## config.mk

```make
export PLATFORM = asap7
export DESIGN_NAME = axi_wr_producer_flat
export DESIGN_NICKNAME = d
export VERILOG_FILES = /design/src/rtl/axi_wr_producer_pkg.sv /design/src/rtl/axi_wr_producer_if.sv /design/src/rtl/axi_wr_beat_gen.sv /design/src/rtl/axi_wr_producer.sv /design/src/flat_wrapper.sv
export SDC_FILE = /design/constraint.sdc
export NUM_CORES = 1
export LEC_CHECK = 0
export BUFFER_PORTS_ARGS = -buffer_cell BUFx4_ASAP7_75t_R
export CORE_ASPECT_RATIO = 0.5
export CORE_UTILIZATION = 48
export CORNER = BC
export CTS_CLUSTER_DIAMETER = 5
export DETAILED_ROUTE_END_ITERATION = 10
export GPL_ROUTABILITY_DRIVEN = 1
export GPL_TIMING_DRIVEN = 0
export PLACE_DENSITY = 0.79
export SETUP_SLACK_MARGIN = 2.0
export SLEW_MARGIN = 25
export SYNTH_ARGS = -nofsm -noshare
export SYNTH_HDL_FRONTEND = slang
export SYNTH_HIERARCHICAL = 1
export SYNTH_MINIMUM_KEEP_SIZE = 0
export SYNTH_SLANG_ARGS = --single-unit
```

## constraint.sdc

```tcl
# times in ps, capacitances in fF
create_clock -name clk -period 210 [get_ports clk]
set_input_delay 21 -clock clk [delete_from_list [all_inputs] [get_ports clk]]
set_output_delay 21 -clock clk [all_outputs]
set_load 0.5 [all_outputs]
```

## src/rtl/axi_wr_producer_pkg.sv

```systemverilog
// axi_wr_producer_pkg: shared AXI constants, command struct, FSM states and AxSIZE helper
package axi_wr_producer_pkg;
  localparam logic [1:0] AXI_BURST_INCR  = 2'b01;
  localparam logic [1:0] AXI_RESP_OKAY   = 2'b00;
  localparam logic [1:0] AXI_RESP_EXOKAY = 2'b01;
  localparam logic [1:0] AXI_RESP_SLVERR = 2'b10;
  localparam logic [1:0] AXI_RESP_DECERR = 2'b11;
  localparam int CMD_ADDR_W = 32;
  localparam int CMD_DATA_W = 32;
  typedef struct packed {
    logic [CMD_ADDR_W-1:0] addr;
    logic [7:0]            len;
    logic [CMD_DATA_W-1:0] seed;
  } axi_wr_cmd_t;
  typedef enum logic [1:0] {IDLE, XFER, RESP} prod_state_t;
  function automatic logic [2:0] axi_size(input int data_w);
    return 3'($clog2(data_w / 8));
  endfunction
endpackage

```

## src/rtl/axi_wr_producer_if.sv

```systemverilog
// axi_wr_producer_if: command/done port plus one AXI4 write link (AW, W, B)
//   master modport: the producer (drives cmd_ready, done_*, aw*, w*, bready)
//   slave modport : the environment (drives cmd_*, awready, wready, b*)
interface axi_wr_producer_if #(
  parameter int ADDR_W = 32,
  parameter int DATA_W = 32,
  parameter int ID_W   = 4
);
  logic              cmd_valid;
  logic              cmd_ready;
  logic [ADDR_W-1:0] cmd_addr;
  logic [7:0]        cmd_len;
  logic [DATA_W-1:0] cmd_seed;
  logic              done_valid;
  logic [1:0]        done_resp;
  logic              awvalid;
  logic              awready;
  logic [ID_W-1:0]   awid;
  logic [ADDR_W-1:0] awaddr;
  logic [7:0]        awlen;
  logic [2:0]        awsize;
  logic [1:0]        awburst;
  logic              wvalid;
  logic              wready;
  logic [DATA_W-1:0] wdata;
  logic [DATA_W/8-1:0] wstrb;
  logic              wlast;
  logic              bvalid;
  logic              bready;
  logic [ID_W-1:0]   bid;
  logic [1:0]        bresp;
  modport master (
    input  cmd_valid, cmd_addr, cmd_len, cmd_seed, awready, wready, bvalid, bid, bresp,
    output cmd_ready, done_valid, done_resp, awvalid, awid, awaddr, awlen, awsize, awburst,
           wvalid, wdata, wstrb, wlast, bready
  );
  modport slave (
    output cmd_valid, cmd_addr, cmd_len, cmd_seed, awready, wready, bvalid, bid, bresp,
    input  cmd_ready, done_valid, done_resp, awvalid, awid, awaddr, awlen, awsize, awburst,
           wvalid, wdata, wstrb, wlast, bready
  );
endinterface

```

## src/rtl/axi_wr_beat_gen.sv

```systemverilog
// axi_wr_beat_gen: W-beat counter, incrementing data and registered wlast
//   i_load : latch i_len/i_seed, restart beat count
//   i_adv  : one W beat accepted
//   o_len  : latched beat count minus one
//   o_wdata: current beat data, o_wlast: current beat is the last one
module axi_wr_beat_gen #(
  parameter int DATA_W = 32
) (
  input  logic              clk,
  input  logic              rst_n,
  input  logic              i_load,
  input  logic              i_adv,
  input  logic [7:0]        i_len,
  input  logic [DATA_W-1:0] i_seed,
  output logic [7:0]        o_len,
  output logic [DATA_W-1:0] o_wdata,
  output logic              o_wlast
);
  logic [7:0]        r_len;
  logic [7:0]        r_cnt;
  logic [DATA_W-1:0] r_data;
  logic              r_last;
  // wlast is precomputed one beat ahead so it stays a pure register output
  always_ff @(posedge clk or negedge rst_n) begin
    if (!rst_n) begin
      r_len  <= '0;
      r_cnt  <= '0;
      r_data <= '0;
      r_last <= 1'b0;
    end else if (i_load) begin
      r_len  <= i_len;
      r_cnt  <= '0;
      r_data <= i_seed;
      r_last <= (i_len == 8'd0);
    end else if (i_adv) begin
      r_cnt  <= r_cnt + 8'd1;
      r_data <= r_data + DATA_W'(1);
      r_last <= (r_cnt + 8'd1 == r_len);
    end
  end
  assign o_len   = r_len;
  assign o_wdata = r_data;
  assign o_wlast = r_last;
endmodule

```

## src/rtl/axi_wr_producer.sv

```systemverilog
// axi_wr_producer: AXI4 write initiator, one INCR burst of generated data per command
//   clk, rst_n : clock, asynchronous active-low reset
//   bus        : command/done port and AXI write link (master modport)
//   stat_clr, stat_bursts, stat_errs : saturating burst/error counters, present
//                only when AXI_WR_PRODUCER_STATS_EN is defined
module axi_wr_producer
  import axi_wr_producer_pkg::*;
#(
  parameter int ADDR_W = 32,
  parameter int DATA_W = 32,
  parameter int ID_W   = 4,
  parameter int TXN_ID = 0
) (
  input  logic        clk,
  input  logic        rst_n,
`ifdef AXI_WR_PRODUCER_STATS_EN
  input  logic        stat_clr,
  output logic [15:0] stat_bursts,
  output logic [15:0] stat_errs,
`endif
  axi_wr_producer_if.master bus
);
  prod_state_t       r_state;
  logic              r_cmd_ready;
  logic              r_awvalid;
  logic              r_wvalid;
  logic              r_bready;
  logic              r_done_valid;
  logic [1:0]        r_done_resp;
  logic              r_aw_done;
  logic              r_w_done;
  logic [ADDR_W-1:0] r_addr;
  logic              w_load;
  logic              w_aw_hs;
  logic              w_w_hs;
  logic              w_aw_done;
  logic              w_w_done;
  logic [7:0]        w_len;
  logic [DATA_W-1:0] w_wdata;
  logic              w_wlast;
  assign w_load    = (r_state == IDLE) && r_cmd_ready && bus.cmd_valid;
  assign w_aw_hs   = r_awvalid && bus.awready;
  assign w_w_hs    = r_wvalid && bus.wready;
  // done flags including this cycle's handshake, so RESP follows the last one directly
  assign w_aw_done = r_aw_done || w_aw_hs;
  assign w_w_done  = r_w_done || (w_w_hs && w_wlast);
  axi_wr_beat_gen #(.DATA_W(DATA_W)) u_beat (
    .clk    (clk),
    .rst_n  (rst_n),
    .i_load (w_load),
    .i_adv  (w_w_hs),
    .i_len  (bus.cmd_len),
    .i_seed (bus.cmd_seed),
    .o_len  (w_len),
    .o_wdata(w_wdata),
    .o_wlast(w_wlast)
  );
  always_ff @(posedge clk or negedge rst_n) begin
    if (!rst_n) begin
      r_state      <= IDLE;
      r_cmd_ready  <= 1'b1;
      r_awvalid    <= 1'b0;
      r_wvalid     <= 1'b0;
      r_bready     <= 1'b0;
      r_done_valid <= 1'b0;
      r_done_resp  <= AXI_RESP_OKAY;
      r_aw_done    <= 1'b0;
      r_w_done     <= 1'b0;
      r_addr       <= '0;
    end else begin
      r_done_valid <= 1'b0;
      case (r_state)
        IDLE: begin
          // cmd_ready re-arms one cycle after done_valid
          if (w_load) begin
            r_cmd_ready <= 1'b0;
            r_addr      <= bus.cmd_addr;
            r_awvalid   <= 1'b1;
            r_wvalid    <= 1'b1;
            r_aw_done   <= 1'b0;
            r_w_done    <= 1'b0;
            r_state     <= XFER;
          end else r_cmd_ready <= 1'b1;
        end
        XFER: begin
          if (w_aw_hs) r_awvalid <= 1'b0;
          if (w_w_hs && w_wlast) r_wvalid <= 1'b0;
          r_aw_done <= w_aw_done;
          r_w_done  <= w_w_done;
          if (w_aw_done && w_w_done) begin
            r_bready <= 1'b1;
            r_state  <= RESP;
          end
        end
        RESP: begin
          if (bus.bvalid) begin
            r_bready     <= 1'b0;
            r_done_valid <= 1'b1;
            r_done_resp  <= (bus.bid != ID_W'(TXN_ID)) ? AXI_RESP_SLVERR : bus.bresp;
            r_state      <= IDLE;
          end
        end
        default: r_state <= IDLE;
      endcase
    end
  end
  assign bus.cmd_ready  = r_cmd_ready;
  assign bus.done_valid = r_done_valid;
  assign bus.done_resp  = r_done_resp;
  assign bus.awvalid    = r_awvalid;
  assign bus.awid       = ID_W'(TXN_ID);
  assign bus.awaddr     = r_addr;
  assign bus.awlen      = w_len;
  assign bus.awsize     = axi_size(DATA_W);
  assign bus.awburst    = AXI_BURST_INCR;
  assign bus.wvalid     = r_wvalid;
  assign bus.wdata      = w_wdata;
  assign bus.wstrb      = '1;
  assign bus.wlast      = w_wlast;
  assign bus.bready     = r_bready;
`ifdef AXI_WR_PRODUCER_STATS_EN
  logic [15:0] r_bursts;
  logic [15:0] r_errs;
  always_ff @(posedge clk or negedge rst_n) begin
    if (!rst_n) begin
      r_bursts <= '0;
      r_errs   <= '0;
    end else if (stat_clr) begin
      r_bursts <= '0;
      r_errs   <= '0;
    end else if (r_done_valid) begin
      if (r_bursts != 16'hFFFF) r_bursts <= r_bursts + 16'd1;
      if (r_done_resp != AXI_RESP_OKAY && r_errs != 16'hFFFF) r_errs <= r_errs + 16'd1;
    end
  end
  assign stat_bursts = r_bursts;
  assign stat_errs   = r_errs;
`endif
endmodule
```

## src/flat_wrapper.sv

```systemverilog
// flat-port wrapper written by rule: the top's interface ports become plain ports
module axi_wr_producer_flat import axi_wr_producer_pkg::*;
#(
  parameter int ADDR_W = 32,
  parameter int DATA_W = 32,
  parameter int ID_W   = 4,
  parameter int TXN_ID = 0
)
  (clk, rst_n, bus_cmd_valid, bus_cmd_addr, bus_cmd_len, bus_cmd_seed, bus_awready, bus_wready, bus_bvalid, bus_bid, bus_bresp, bus_cmd_ready, bus_done_valid, bus_done_resp, bus_awvalid, bus_awid, bus_awaddr, bus_awlen, bus_awsize, bus_awburst, bus_wvalid, bus_wdata, bus_wstrb, bus_wlast, bus_bready);
  axi_wr_producer_if #(.ADDR_W(ADDR_W), .DATA_W(DATA_W), .ID_W(ID_W)) bus_i ();
  input  logic clk;
  input  logic rst_n;
  input wire logic [$bits(bus_i.cmd_valid)-1:0] bus_cmd_valid;
  input wire logic [$bits(bus_i.cmd_addr)-1:0] bus_cmd_addr;
  input wire logic [$bits(bus_i.cmd_len)-1:0] bus_cmd_len;
  input wire logic [$bits(bus_i.cmd_seed)-1:0] bus_cmd_seed;
  input wire logic [$bits(bus_i.awready)-1:0] bus_awready;
  input wire logic [$bits(bus_i.wready)-1:0] bus_wready;
  input wire logic [$bits(bus_i.bvalid)-1:0] bus_bvalid;
  input wire logic [$bits(bus_i.bid)-1:0] bus_bid;
  input wire logic [$bits(bus_i.bresp)-1:0] bus_bresp;
  output wire logic [$bits(bus_i.cmd_ready)-1:0] bus_cmd_ready;
  output wire logic [$bits(bus_i.done_valid)-1:0] bus_done_valid;
  output wire logic [$bits(bus_i.done_resp)-1:0] bus_done_resp;
  output wire logic [$bits(bus_i.awvalid)-1:0] bus_awvalid;
  output wire logic [$bits(bus_i.awid)-1:0] bus_awid;
  output wire logic [$bits(bus_i.awaddr)-1:0] bus_awaddr;
  output wire logic [$bits(bus_i.awlen)-1:0] bus_awlen;
  output wire logic [$bits(bus_i.awsize)-1:0] bus_awsize;
  output wire logic [$bits(bus_i.awburst)-1:0] bus_awburst;
  output wire logic [$bits(bus_i.wvalid)-1:0] bus_wvalid;
  output wire logic [$bits(bus_i.wdata)-1:0] bus_wdata;
  output wire logic [$bits(bus_i.wstrb)-1:0] bus_wstrb;
  output wire logic [$bits(bus_i.wlast)-1:0] bus_wlast;
  output wire logic [$bits(bus_i.bready)-1:0] bus_bready;
  assign bus_i.cmd_valid = bus_cmd_valid;
  assign bus_i.cmd_addr = bus_cmd_addr;
  assign bus_i.cmd_len = bus_cmd_len;
  assign bus_i.cmd_seed = bus_cmd_seed;
  assign bus_i.awready = bus_awready;
  assign bus_i.wready = bus_wready;
  assign bus_i.bvalid = bus_bvalid;
  assign bus_i.bid = bus_bid;
  assign bus_i.bresp = bus_bresp;
  assign bus_cmd_ready = bus_i.cmd_ready;
  assign bus_done_valid = bus_i.done_valid;
  assign bus_done_resp = bus_i.done_resp;
  assign bus_awvalid = bus_i.awvalid;
  assign bus_awid = bus_i.awid;
  assign bus_awaddr = bus_i.awaddr;
  assign bus_awlen = bus_i.awlen;
  assign bus_awsize = bus_i.awsize;
  assign bus_awburst = bus_i.awburst;
  assign bus_wvalid = bus_i.wvalid;
  assign bus_wdata = bus_i.wdata;
  assign bus_wstrb = bus_i.wstrb;
  assign bus_wlast = bus_i.wlast;
  assign bus_bready = bus_i.bready;
  axi_wr_producer #(.ADDR_W(ADDR_W), .DATA_W(DATA_W), .ID_W(ID_W), .TXN_ID(TXN_ID)) u_core (.clk(clk), .rst_n(rst_n), .bus(bus_i));
endmodule
```

==> impl_metrics.py, run 1 <==
metrics = {
    "timing": {
        "fmax_mhz": 4663,
        "rsz0062_at_grt": "yes",
        "setup_viol": 5,
        "hold_viol": 0,
        "maxSlewViolCount": 0,
        "max_slew_margin": 0.3251,
        "tightest_slew_ps": 216.0,
        "fin_crit_ps": 214.4,
        "clock-skew-final_ps": 4.328,
        "setup_slack_ps": -4.445,
        "fin_crit_sh": 1.021,
    },
    "critical_path": {
        "cp_num_buf_inv": 1,
        "cp.arrival_ps": 260,
        "start_kind": "flip-flop",
        "cp_max_fo": 5,
        "slowest_stage": "DFFASRHQNx1",
        "ff2ff_path_depth": 6,
        "critPathCaptureType": "flip-flop",
        "worstPathRequired_ps": 256,
        "cpPeakStageDelay_ps": 52,
        "crit_top_cell": "OR4x1",
        "path_depth": 6,
        "path_class": "reg2reg",
        "crit_family": "simple AND/OR/NAND/NOR gates",
        "cp_cell_sequence": "OR4x1 > OR4x1 > BUFx3 > OR4x1 > OA211x2 > AO21x1",
    },
    "clocking": {
        "clk_pin_slew_ps": 24,
        "clock_latency_ps": 50,
        "clkSinkCount": 92,
        "cts_root_buffer": "BUFx4",
        "cts_buffers": 9,
        "htreeDepth": 3,
        "clockBufferDepth": 2,
        "cts_tree": "done",
    },
    "pwr": {
        "internal_power_w": 0.002467,
        "seqPwrFrac": 0.345,
        "total_power_w": 0.003650,
        "p_sw_w": 0.001183,
        "clkPwrFrac": 0.114,
        "vdd_drop_max_uv": 7843,
        "comb_power_share": 0.540,
        "leakagePower_nw": 61.33,
        "switching_share": 0.3240,
        "p_per_area_nw_per_um2": 33590,
    },
    "die": {
        "placementRows": 32,
        "chipHeight_um": 10.79,
        "core_um2": 151.6,
        "initial_utilization": 0.4896,
        "ios": 177,
        "die_area_um2": 211.4,
        "fp.dieW_um": 19.59,
    },
    "yosys": {
        "asyncSetResetFlopFracSynth": 1.000,
        "netlist_area_um2": 74.24,
        "synth_area_per_cell_um2": 0.1401,
        "synth_warnings": 34,
        "ys.flop_type": "DFFASRHQNx1",
        "synth_seq_cells": 92,
        "synth_cell_types": 42,
        "ys_seq_area_frac": 0.4698,
        "synthCells": 530,
    },
    "detailed_routing": {
        "ant_nets": 0,
        "m3_length_um": 891,
        "vias_per_cell": 6.239,
        "wl_m2_um": 598,
        "wl_m4_um": 183,
        "remaining_drc_errors": 0,
        "num_vias": 6158,
        "routed_wl_um": 1767,
        "firstDrtPassIters": 4,
        "wire_per_inst_um": 1.790,
        "drt_first_iter_violations": 141,
        "routed.top_layer": "M5",
    },
    "global_route": {
        "grt_pass1_wl_um": 2794,
        "first_global_vias": 5962,
        "grt-ovfl-total": 0,
        "grt_usage": 0.1031,
        "grt_max_degree": 93,
    },
    "finish": {
        "fin_nets": 1002,
        "nFillCells": 733,
        "drive_above_1_share": 0.5320,
        "postLayoutCellArea_um2": 108.7,
        "areaGrowthSynthToFinish_pct": 46.39,
        "n_antenna_cell": 0,
    },
    "hold_path": {
        "holdPathStages": 3,
        "hold_class": "in2reg",
    },
    "placed_design": {
        "port_buffers": 163,
        "globalplace.congestion": 0.5552,
        "dp_hpwl_um": 1246,
        "dpl_cell_area_um2": 97.44,
    },
    "run": {
        "cap_violations": 0,
    },
    "run_status": {
        "violations": "setup timing",
        "outcome": "finished, violations left",
    },
}
-- worst register-to-register path: cells and delay by family, from the launching register on --
kind / cells / stage delay (ps)
buffers and inverters: 1 / 18
AND/OR/NAND/NOR: 3 / 92
flip-flops: 1 / 52
AO/OA/AOI/OAI: 2 / 48
-- sequential cells by signal (all words and copies together) (netlist names), 2 cells and up --
name and count:
u_core/u_beat/o_len 8, u_core/u_beat/o_wdata 32, u_core/bus.awaddr 32, u_core/u_beat/r_cnt 8
u_core/bus.done_resp 2, u_core/r_state 2
-- Yosys cell counts (9+ instances only) --
cell type	n	area, µm²
AND2x2	68	5.949
AND3x1	10	0.8748
AO21x1	42	3.674
AO21x2	27	2.756
BUFx2	29	2.114
DFFASRHQNx1	92	34.88
INVx1	92	4.024
NAND2x1	12	1.050
OA21x2	11	1.123
OAI21x1	11	1.283
OR2x2	12	1.050
OR3x1	27	2.362
OR4x1	16	1.633
OR5x1	9	1.050
XNOR2x2	24	3.849
-- metal layers --
metal | vias to the layer above | GRT usage
M7 | - | 0
M6 | 0 | 0
M5 | 0 | 0.03242
M4 | 121 | 0.03529
M3 | 432 | 0.2179
M2 | 3259 | 0.2183
M1 | 2346 | -
-- what timing repair did --
| item | 4_1_cts | 5_1_grt |
|---|---|---|
| hold buffers | 71 | 11 |
| setup endpoints to repair | 48 | 21 |
| endpoints found under the hold margin | 63 | 14 |
| pin swaps | 17 | 13 |
| setup buffers | 24 | 7 |
| resized for setup | 9 | 5 |
| gates cloned | 1 | 0 |
-- cell type report --
cell class	count	area, µm²	share of cell area
inverters	94	4.272	0.03931
well taps	64	1.866	0.01717
flip-flops and latches	92	34.88	0.3209
plain buffers	35	3.485	0.03206
repair buffers	277	25.40	0.2337
tie cells	105	4.593	0.04226
clock buffers	10	1.152	0.01060
multi-input cells	304	31.78	0.2925
clock inverters	6	1.254	0.01154
-- cells in the final DEF (no fill, tap or decap), types with 8 or more instances in the layout --
cell type	count
AND2x2	67
AND3x1	10
AO21x1	42
AO21x2	27
BUFx2	100
BUFx3	39
BUFx4	172
BUFx6f	8
DFFASRHQNx1	92
INVx1	90
NAND2x1	12
OA21x2	11
OAI21x1	11
OR2x2	12
OR3x1	26
OR4x1	16
OR5x1	8
TIEHIx1	98
XNOR2x2	24
-- final timing paths --
kind	from	to	slack (ps)
min	bus_cmd_addr[31]	u_core/bus.awaddr[31]$_DFFE_PN0P_	2
max reg2reg	u_core/u_beat/o_wdata[6]$_DFFE_PN0P_	u_core/u_beat/o_wdata[19]$_DFFE_PN0P_	-4
min reg2reg	u_core/bus.done_resp[0]$_DFFE_PN0P_	u_core/bus.done_resp[0]$_DFFE_PN0P_	39
min in group asynchronous	rst_n	u_core/bus.awaddr[23]$_DFFE_PN0P_	4
max	u_core/u_beat/o_wdata[6]$_DFFE_PN0P_	u_core/u_beat/o_wdata[19]$_DFFE_PN0P_	-4
max in group asynchronous	rst_n	u_core/bus.cmd_ready$_DFFE_PN1P_	139
-- power by group through the flow --
stage	combinational [W]	clock [W]	sequential, W
after floorplan	0.00115	0	0.00128
final	0.00197	0.000418	0.00126
after detailed placement	0.00177	0	0.00132
after global placement	0.00176	0	0.00131
after global routing	0.00206	0.000437	0.00128
after CTS	0.00193	0.000422	0.00126
-- cell families after synthesis --
kind of cell	count (synthesis)	share of synthesized area
and+or+nand+nor	165	0.2050
buffers and inverters	131	0.1015
AOI/OAI and AO/OA	105	0.1471
DFF	92	0.4698
xor gates and xnor gates	34	0.07482
other	3	0.001767
-- stage by stage --
| stage | setup WS [ps] | utilization | hold slack (ps) | instances | TNS, ps |
|---|---|---|---|---|---|
| global route | -7.570 | 0.7167 | 0.02777 | 987 | -35.11 |
| finish | -4.445 | 0.7167 | 1.703 | 987 | -11.30 |
| CTS | -1.585 | 0.7082 | 0.03866 | 971 | -1.644 |
| floorplan | 2.211 | - | -4.792 | 632 | 0 |
| detailed placement | -14.44 | 0.6426 | 39.02 | 859 | -407.9 |
| global placement | -14.23 | 0.6426 | 38.20 | 859 | -360.7 |
Power figures use the tool's default switching activity.
==> run 2: changes to the inputs <==
--- a/config.mk
+++ b/config.mk
@@ -18,6 +18,4 @@
 export SLEW_MARGIN = 25
 export SYNTH_ARGS = -nofsm -noshare
 export SYNTH_HDL_FRONTEND = slang
-export SYNTH_HIERARCHICAL = 1
-export SYNTH_MINIMUM_KEEP_SIZE = 0
 export SYNTH_SLANG_ARGS = --single-unit
==> impl_metrics.py, run 2 <==
metrics = {
    "run_status": {
        "outcome": "finished, violations left",
        "violations": "setup timing",
    },
    "detailed_routing": {
        "wl_m2_um": 659,
        "num_vias": 6521,
        "remaining_drc_errors": 0,
        "routed_wl_um": 1909,
        "wl_m4_um": 223,
        "m3_length_um": 920,
        "firstDrtPassIters": 4,
        "wire_per_inst_um": 1.940,
        "vias_per_cell": 6.627,
        "drt_first_iter_violations": 133,
        "ant_nets": 0,
    },
    "clocking": {
        "clock_latency_ps": 49,
        "cts_root_buffer": "BUFx4",
        "clk_pin_slew_ps": 20,
        "cts_buffers": 9,
        "htreeDepth": 3,
        "clockBufferDepth": 2,
        "cts_tree": "done",
        "clkSinkCount": 92,
    },
    "critical_path": {
        "path_depth": 6,
        "cp_cell_sequence": "OR5x1 > OR2x2 > BUFx6f > OR4x1 > OA211x2 > AO21x2",
        "path_class": "reg2reg",
        "crit_family": "simple AND/OR/NAND/NOR gates",
        "start_kind": "flip-flop",
        "slowest_stage": "DFFASRHQNx1",
        "ff2ff_path_depth": 6,
        "cp.arrival_ps": 263,
        "cp_num_buf_inv": 1,
        "critPathCaptureType": "flip-flop",
        "cpPeakStageDelay_ps": 47,
        "cp_max_fo": 7,
        "worstPathRequired_ps": 257,
    },
    "global_route": {
        "first_global_vias": 6221,
        "grt_pass1_wl_um": 3009,
        "grt_max_degree": 93,
        "grt-ovfl-total": 0,
        "grt_usage": 0.1121,
    },
    "finish": {
        "areaGrowthSynthToFinish_pct": 43.99,
        "layout_commonest_cell": "BUFx4",
        "postLayoutCoreUtil": 0.7047,
        "fin_cells": 984,
        "n_antenna_cell": 0,
        "fin_nets": 1000,
        "mostFrequentLayoutCells": "BUFx4, BUFx2, TIEHIx1, DFFASRHQNx1, INVx1",
        "nFillCells": 782,
        "drive_above_1_share": 0.4283,
    },
    "hold_path": {
        "hold_class": "in2reg",
        "holdPathStages": 3,
    },
    "yosys": {
        "post-synth-top-count-cell": "DFFASRHQNx1",
        "synth_top_area_share": 0.4714,
        "synth_area_per_cell_um2": 0.1375,
        "ys.flop_type": "DFFASRHQNx1",
        "asyncSetResetFlopFracSynth": 1.000,
        "synthCells": 538,
        "synth_top_area_cell": "DFFASRHQNx1",
        "synth_cell_types": 32,
        "netlist_area_um2": 73.98,
        "ys_seq_area_frac": 0.4714,
        "synth_seq_cells": 92,
        "synthTopCellsByArea": "DFFASRHQNx1, AO21x1, AND3x1",
        "yosys-top-cells-count": "DFFASRHQNx1, INVx1, AO21x1, AND3x1, BUFx2",
        "synth_warnings": 1,
    },
    "timing": {
        "fin_crit_ps": 216.6,
        "setup_slack_ps": -6.562,
        "maxSlewViolCount": 0,
        "setup_viol": 7,
        "clock-skew-final_ps": 4.677,
        "max_slew_margin": 0.3128,
        "fin_crit_sh": 1.031,
        "fmax_mhz": 4618,
        "hold_viol": 0,
        "whs_ps": 0.9352,
        "rsz0062_at_grt": "yes",
        "tightest_slew_ps": 219.9,
    },
    "pwr": {
        "total_power_w": 0.003723,
        "leakagePower_nw": 56.70,
        "vdd_drop_max_uv": 8712,
        "p_per_area_nw_per_um2": 34960,
    },
    "placed_design": {
        "globalplace.congestion": 0.5531,
        "dp.cells": 868,
        "dp_hpwl_um": 1405,
        "port_buffers": 163,
    },
    "run": {
        "cap_violations": 0,
    },
    "die": {
        "initial_utilization": 0.4894,
        "ios": 177,
        "die_area_um2": 210.8,
        "chipHeight_um": 10.78,
        "fp.dieW_um": 19.56,
        "placementRows": 32,
        "core_um2": 151.2,
    },
}
==> run 2: repair_timing <==
| action | 4_1_cts | 5_1_grt |
|---|---|---|
| gates resized for setup | 4 | 1 |
| hold buffers | 75 | 5 |
| setup endpoints to repair | 24 | 21 |
| setup buffers | 13 | 7 |
| cloned | 1 | 0 |
| pin swaps | 4 | 7 |
| endpoints found under the hold margin | 71 | 12 |
==> run 2: cells by family (layout without fill, tap and decap cells) <==
kind of cell	after synthesis	in the layout	synth area share
xor gates and xnor gates	32	32	0.06937
and+or+nand+nor	169	169	0.2117
AOI/OAI and AO/OA	111	111	0.1488
DFF	92	92	0.4714
buffers and inverters	132	411	0.09756
other	2	105	0.001182
==> run 2: final timing paths <==
path | from | to | slack, ps
min in group asynchronous | rst_n | u_core.u_beat.r_cnt[7]$_DFFE_PN0P_ | 5
min | bus_cmd_seed[31] | u_core.u_beat.o_wdata[31]$_DFFE_PN0P_ | 0.9
max reg2reg | u_core.u_beat.o_wdata[2]$_DFFE_PN0P_ | u_core.u_beat.o_wdata[16]$_DFFE_PN0P_ | -7
max in group asynchronous | rst_n | u_core.bus.cmd_ready$_DFFE_PN1P_ | 113
max | u_core.u_beat.o_wdata[2]$_DFFE_PN0P_ | u_core.u_beat.o_wdata[16]$_DFFE_PN0P_ | -7
min reg2reg | u_core.bus.bready$_DFFE_PN0P_ | u_core.bus.bready$_DFFE_PN0P_ | 39
==> run 2: stage by stage <==
stage / setup slack, ps / setup TNS (ps) / instance area [µm²]
floorplan: -4.843 / -9.199 / 78.50
global placement: -15.83 / -73.93 / 97.00
detailed placement: -15.87 / -83.15 / 97.00
CTS: -6.148 / -16.46 / 105.5
global route: -10.31 / -72.65 / 106.5
finish: -6.562 / -28.16 / 106.5
==> run 2: metal layers <==
layer  vias up  share of wire  track usage
M5           0          0.056      0.03603
M1        2444              -            -
M7           -              0            0
M6           0              0            0
M4         135           0.12      0.03713
M3         510           0.48       0.2263
M2        3432           0.35       0.2498
==> run 2: report_power, final <==
part	total (W)	leakage [nW]	switching, W	internal [W]
clock network	0.000395	1.29	0.000223	0.000171
logic	0.00206	45.0	0.000827	0.00123
registers	0.00127	10.5	0.000207	0.00106
==> run 2: layout make-up <==
| class | count | area (µm²) | share of cell area |
|---|---|---|---|
| multi-input combinational | 312 | 31.96 | 0.3000 |
| clock buffer | 12 | 1.400 | 0.01314 |
| timing repair buffer | 264 | 24.29 | 0.2280 |
| tie | 105 | 4.593 | 0.04312 |
| tap | 64 | 1.866 | 0.01752 |
| sequential | 92 | 34.88 | 0.3274 |
| clock inverter | 3 | 0.2479 | 0.002327 |
| buffer | 44 | 3.441 | 0.03230 |
| inverter | 88 | 3.849 | 0.03613 |
==> run 2: worst min-delay path, delay by kind of cell <==
kind	cells	cell delay, ps
AND/OR/NAND/NOR	1	13
buffers and inverters	1	15
AO/OA/AOI/OAI	1	13
==> run 3: changes to the inputs <==
--- a/config.mk
+++ b/config.mk
@@ -13,9 +13,11 @@
 export DETAILED_ROUTE_END_ITERATION = 10
 export GPL_ROUTABILITY_DRIVEN = 1
 export GPL_TIMING_DRIVEN = 0
-export PLACE_DENSITY = 0.79
+export PLACE_DENSITY_LB_ADDON = 0.1
 export SETUP_SLACK_MARGIN = 2.0
 export SLEW_MARGIN = 25
 export SYNTH_ARGS = -nofsm -noshare
 export SYNTH_HDL_FRONTEND = slang
+export SYNTH_HIERARCHICAL = 1
+export SYNTH_MINIMUM_KEEP_SIZE = 0
 export SYNTH_SLANG_ARGS = --single-unit
==> impl_metrics.py, run 3 (same netlist as run 1, synthesis figures left out) <==
metrics = {
    "run_status": {
        "outcome": "finished, violations left",
        "violations": "hold timing, setup timing",
    },
    "clocking": {
        "cts_root_buffer": "BUFx4",
        "clockBufferDepth": 2,
        "clock_latency_ps": 49,
        "clkSinkCount": 92,
        "clk_pin_slew_ps": 22,
        "cts_tree": "done",
        "cts_buffers": 9,
        "htreeDepth": 3,
    },
    "detailed_routing": {
        "num_vias": 6081,
        "vias_per_cell": 6.192,
        "remaining_drc_errors": 0,
        "drt_first_iter_violations": 171,
        "firstDrtPassIters": 4,
        "ant_nets": 0,
        "wire_per_inst_um": 1.710,
        "routed_wl_um": 1679,
    },
    "die": {
        "fp.dieW_um": 19.59,
        "ios": 177,
        "placementRows": 32,
        "initial_utilization": 0.4896,
        "die_area_um2": 211.4,
        "chipHeight_um": 10.79,
        "core_um2": 151.6,
    },
    "finish": {
        "areaGrowthSynthToFinish_pct": 45.11,
        "fin_cells": 982,
        "drive_above_1_share": 0.5283,
        "mostFrequentLayoutCells": "BUFx4, BUFx2, TIEHIx1, DFFASRHQNx1, INVx1",
        "layout_commonest_cell": "BUFx4",
        "fin_nets": 998,
        "n_antenna_cell": 0,
    },
    "global_route": {
        "grt_pass1_wl_um": 2665,
        "grt-ovfl-total": 0,
        "grt_max_degree": 93,
        "first_global_vias": 5732,
        "grt_usage": 0.09759,
    },
    "critical_path": {
        "cp.arrival_ps": 256,
        "r2r-start": "u_core/u_beat/o_wdata[1]$_DFFE_PN0P_",
        "cpPeakStageDelay_ps": 51,
        "cp_max_fo": 8,
        "slowest_stage": "DFFASRHQNx1",
        "path_class": "reg2reg",
        "ff2ff_path_depth": 6,
        "cp_cell_sequence": "OR4x1 > OR4x1 > BUFx3 > OR4x1 > OA211x2 > AO21x1",
        "startpoint": "u_core/u_beat/o_wdata[1]$_DFFE_PN0P_",
        "crit_top_cell": "OR4x1",
        "worstPathRequired_ps": 254,
        "cp-endpoint": "u_core/u_beat/o_wdata[19]$_DFFE_PN0P_",
        "start_kind": "flip-flop",
        "reg2reg_slack_ps": -2,
        "r2r_end": "u_core/u_beat/o_wdata[19]$_DFFE_PN0P_",
        "critPathCaptureType": "flip-flop",
    },
    "placed_design": {
        "port_buffers": 163,
        "dp_hpwl_um": 1196,
        "globalplace.congestion": 0.5516,
        "dp.cells": 859,
    },
    "timing": {
        "maxSlewViolCount": 0,
        "tightest_slew_ps": 240.2,
        "fin_crit_ps": 212.0,
        "max_slew_margin": 0.2494,
        "rsz0062_at_grt": "yes",
        "hold_viol": 2,
        "clock-skew-final_ps": 3.753,
        "fmax_mhz": 4716,
        "whs_ps": -4.490,
        "setup_viol": 1,
        "fin_crit_sh": 1.010,
        "setup_slack_ps": -2.041,
    },
    "pwr": {
        "total_power_w": 0.003612,
        "leakagePower_nw": 61.13,
        "vdd_drop_max_uv": 8850,
        "p_per_area_nw_per_um2": 33530,
    },
    "run": {
        "cap_violations": 0,
    },
    "hold_path": {
        "hold_class": "in2async",
    },
}
-- run 3: cell count changes in the layout (fill, tap and decap cells not counted), moves of 10 or more --
cell / delta
BUFx6f: +10
AO21x2: +26
AND2x2: +59
AND3x1: -58
BUFx2: -20
AO21x1: -28
-- run 3: how the worst min path moves through the flow --
stage | to | slack [ps] | cells past startpoint
6_report | u_core/bus.awaddr[24]$_DFFE_PN0P_ | -4 | 2
5_1_grt | u_core/bus.awaddr[18]$_DFFE_PN0P_ | 0.4 | 3
4_1_cts | u_core/bus.awaddr[10]$_DFFE_PN0P_ | 0.005 | 3
3_5_place_dp | u_core/bus.bready$_DFFE_PN0P_ | 39 | 1
3_3_place_gp | u_core/bus.bready$_DFFE_PN0P_ | 38 | 1
2_1_floorplan | u_core/bus.cmd_ready$_DFFE_PN1P_ | -5 | 0
-- run 3: what timing repair did --
item                       in CTS  in global routing
pin swaps                      15                  6
gates resized for setup        11                  2
setup endpoints to repair      47                 18
hold endpoints to repair       65                 12
hold buffers                   71                 10
setup buffers                  21                  8
-- run 3: per-layer routing --
metal  track usage  wire, µm  vias to the layer above
M5         0.02893        86                        0
M7               0         0                        -
M1               -         -                     2342
M4         0.03676       181                       98
M2          0.2233       630                     3234
M6               0         0                        0
M3          0.1903       780                      407
-- run 3: layout make-up --
class / count / area (µm²)
tie cells: 105 / 4.593
fillers: 823 / 43.90
clock buffers: 11 / 1.327
plain buffers: 35 / 3.601
repair buffers: 273 / 25.14
well taps: 64 / 1.866
multi-input cells: 304 / 31.71
inverters: 94 / 4.257
flip-flops and latches: 92 / 34.88
clock inverters: 4 / 0.3645
-- run 3: critical path, delay by kind of cell (launching register included) --
family	cells	cell delay [ps]
AO/OA/AOI/OAI	2	48
buffers and inverters	1	18
flip-flops	1	51
AND/OR/NAND/NOR	3	88
-- run 3: stage by stage --
stage | util | area, µm² | worst slack (ps) | setup TNS [ps]
floorplan | - | 78.94 | 2.211 | 0
finish | 0.7105 | 107.7 | -2.041 | -2.041
global route | 0.7105 | 107.7 | -4.918 | -12.56
detailed placement | 0.6426 | 97.44 | -13.31 | -356.9
global placement | 0.6426 | 97.44 | -13.87 | -364.9
CTS | 0.7018 | 106.4 | -6.344 | -28.68
-- run 3: power by group --
part	leakage [nW]	internal, W	switching (W)
Sequential	10.4	0.00105	0.000198
Combinational	49.4	0.00125	0.000708
Clock	1.34	0.000170	0.000232
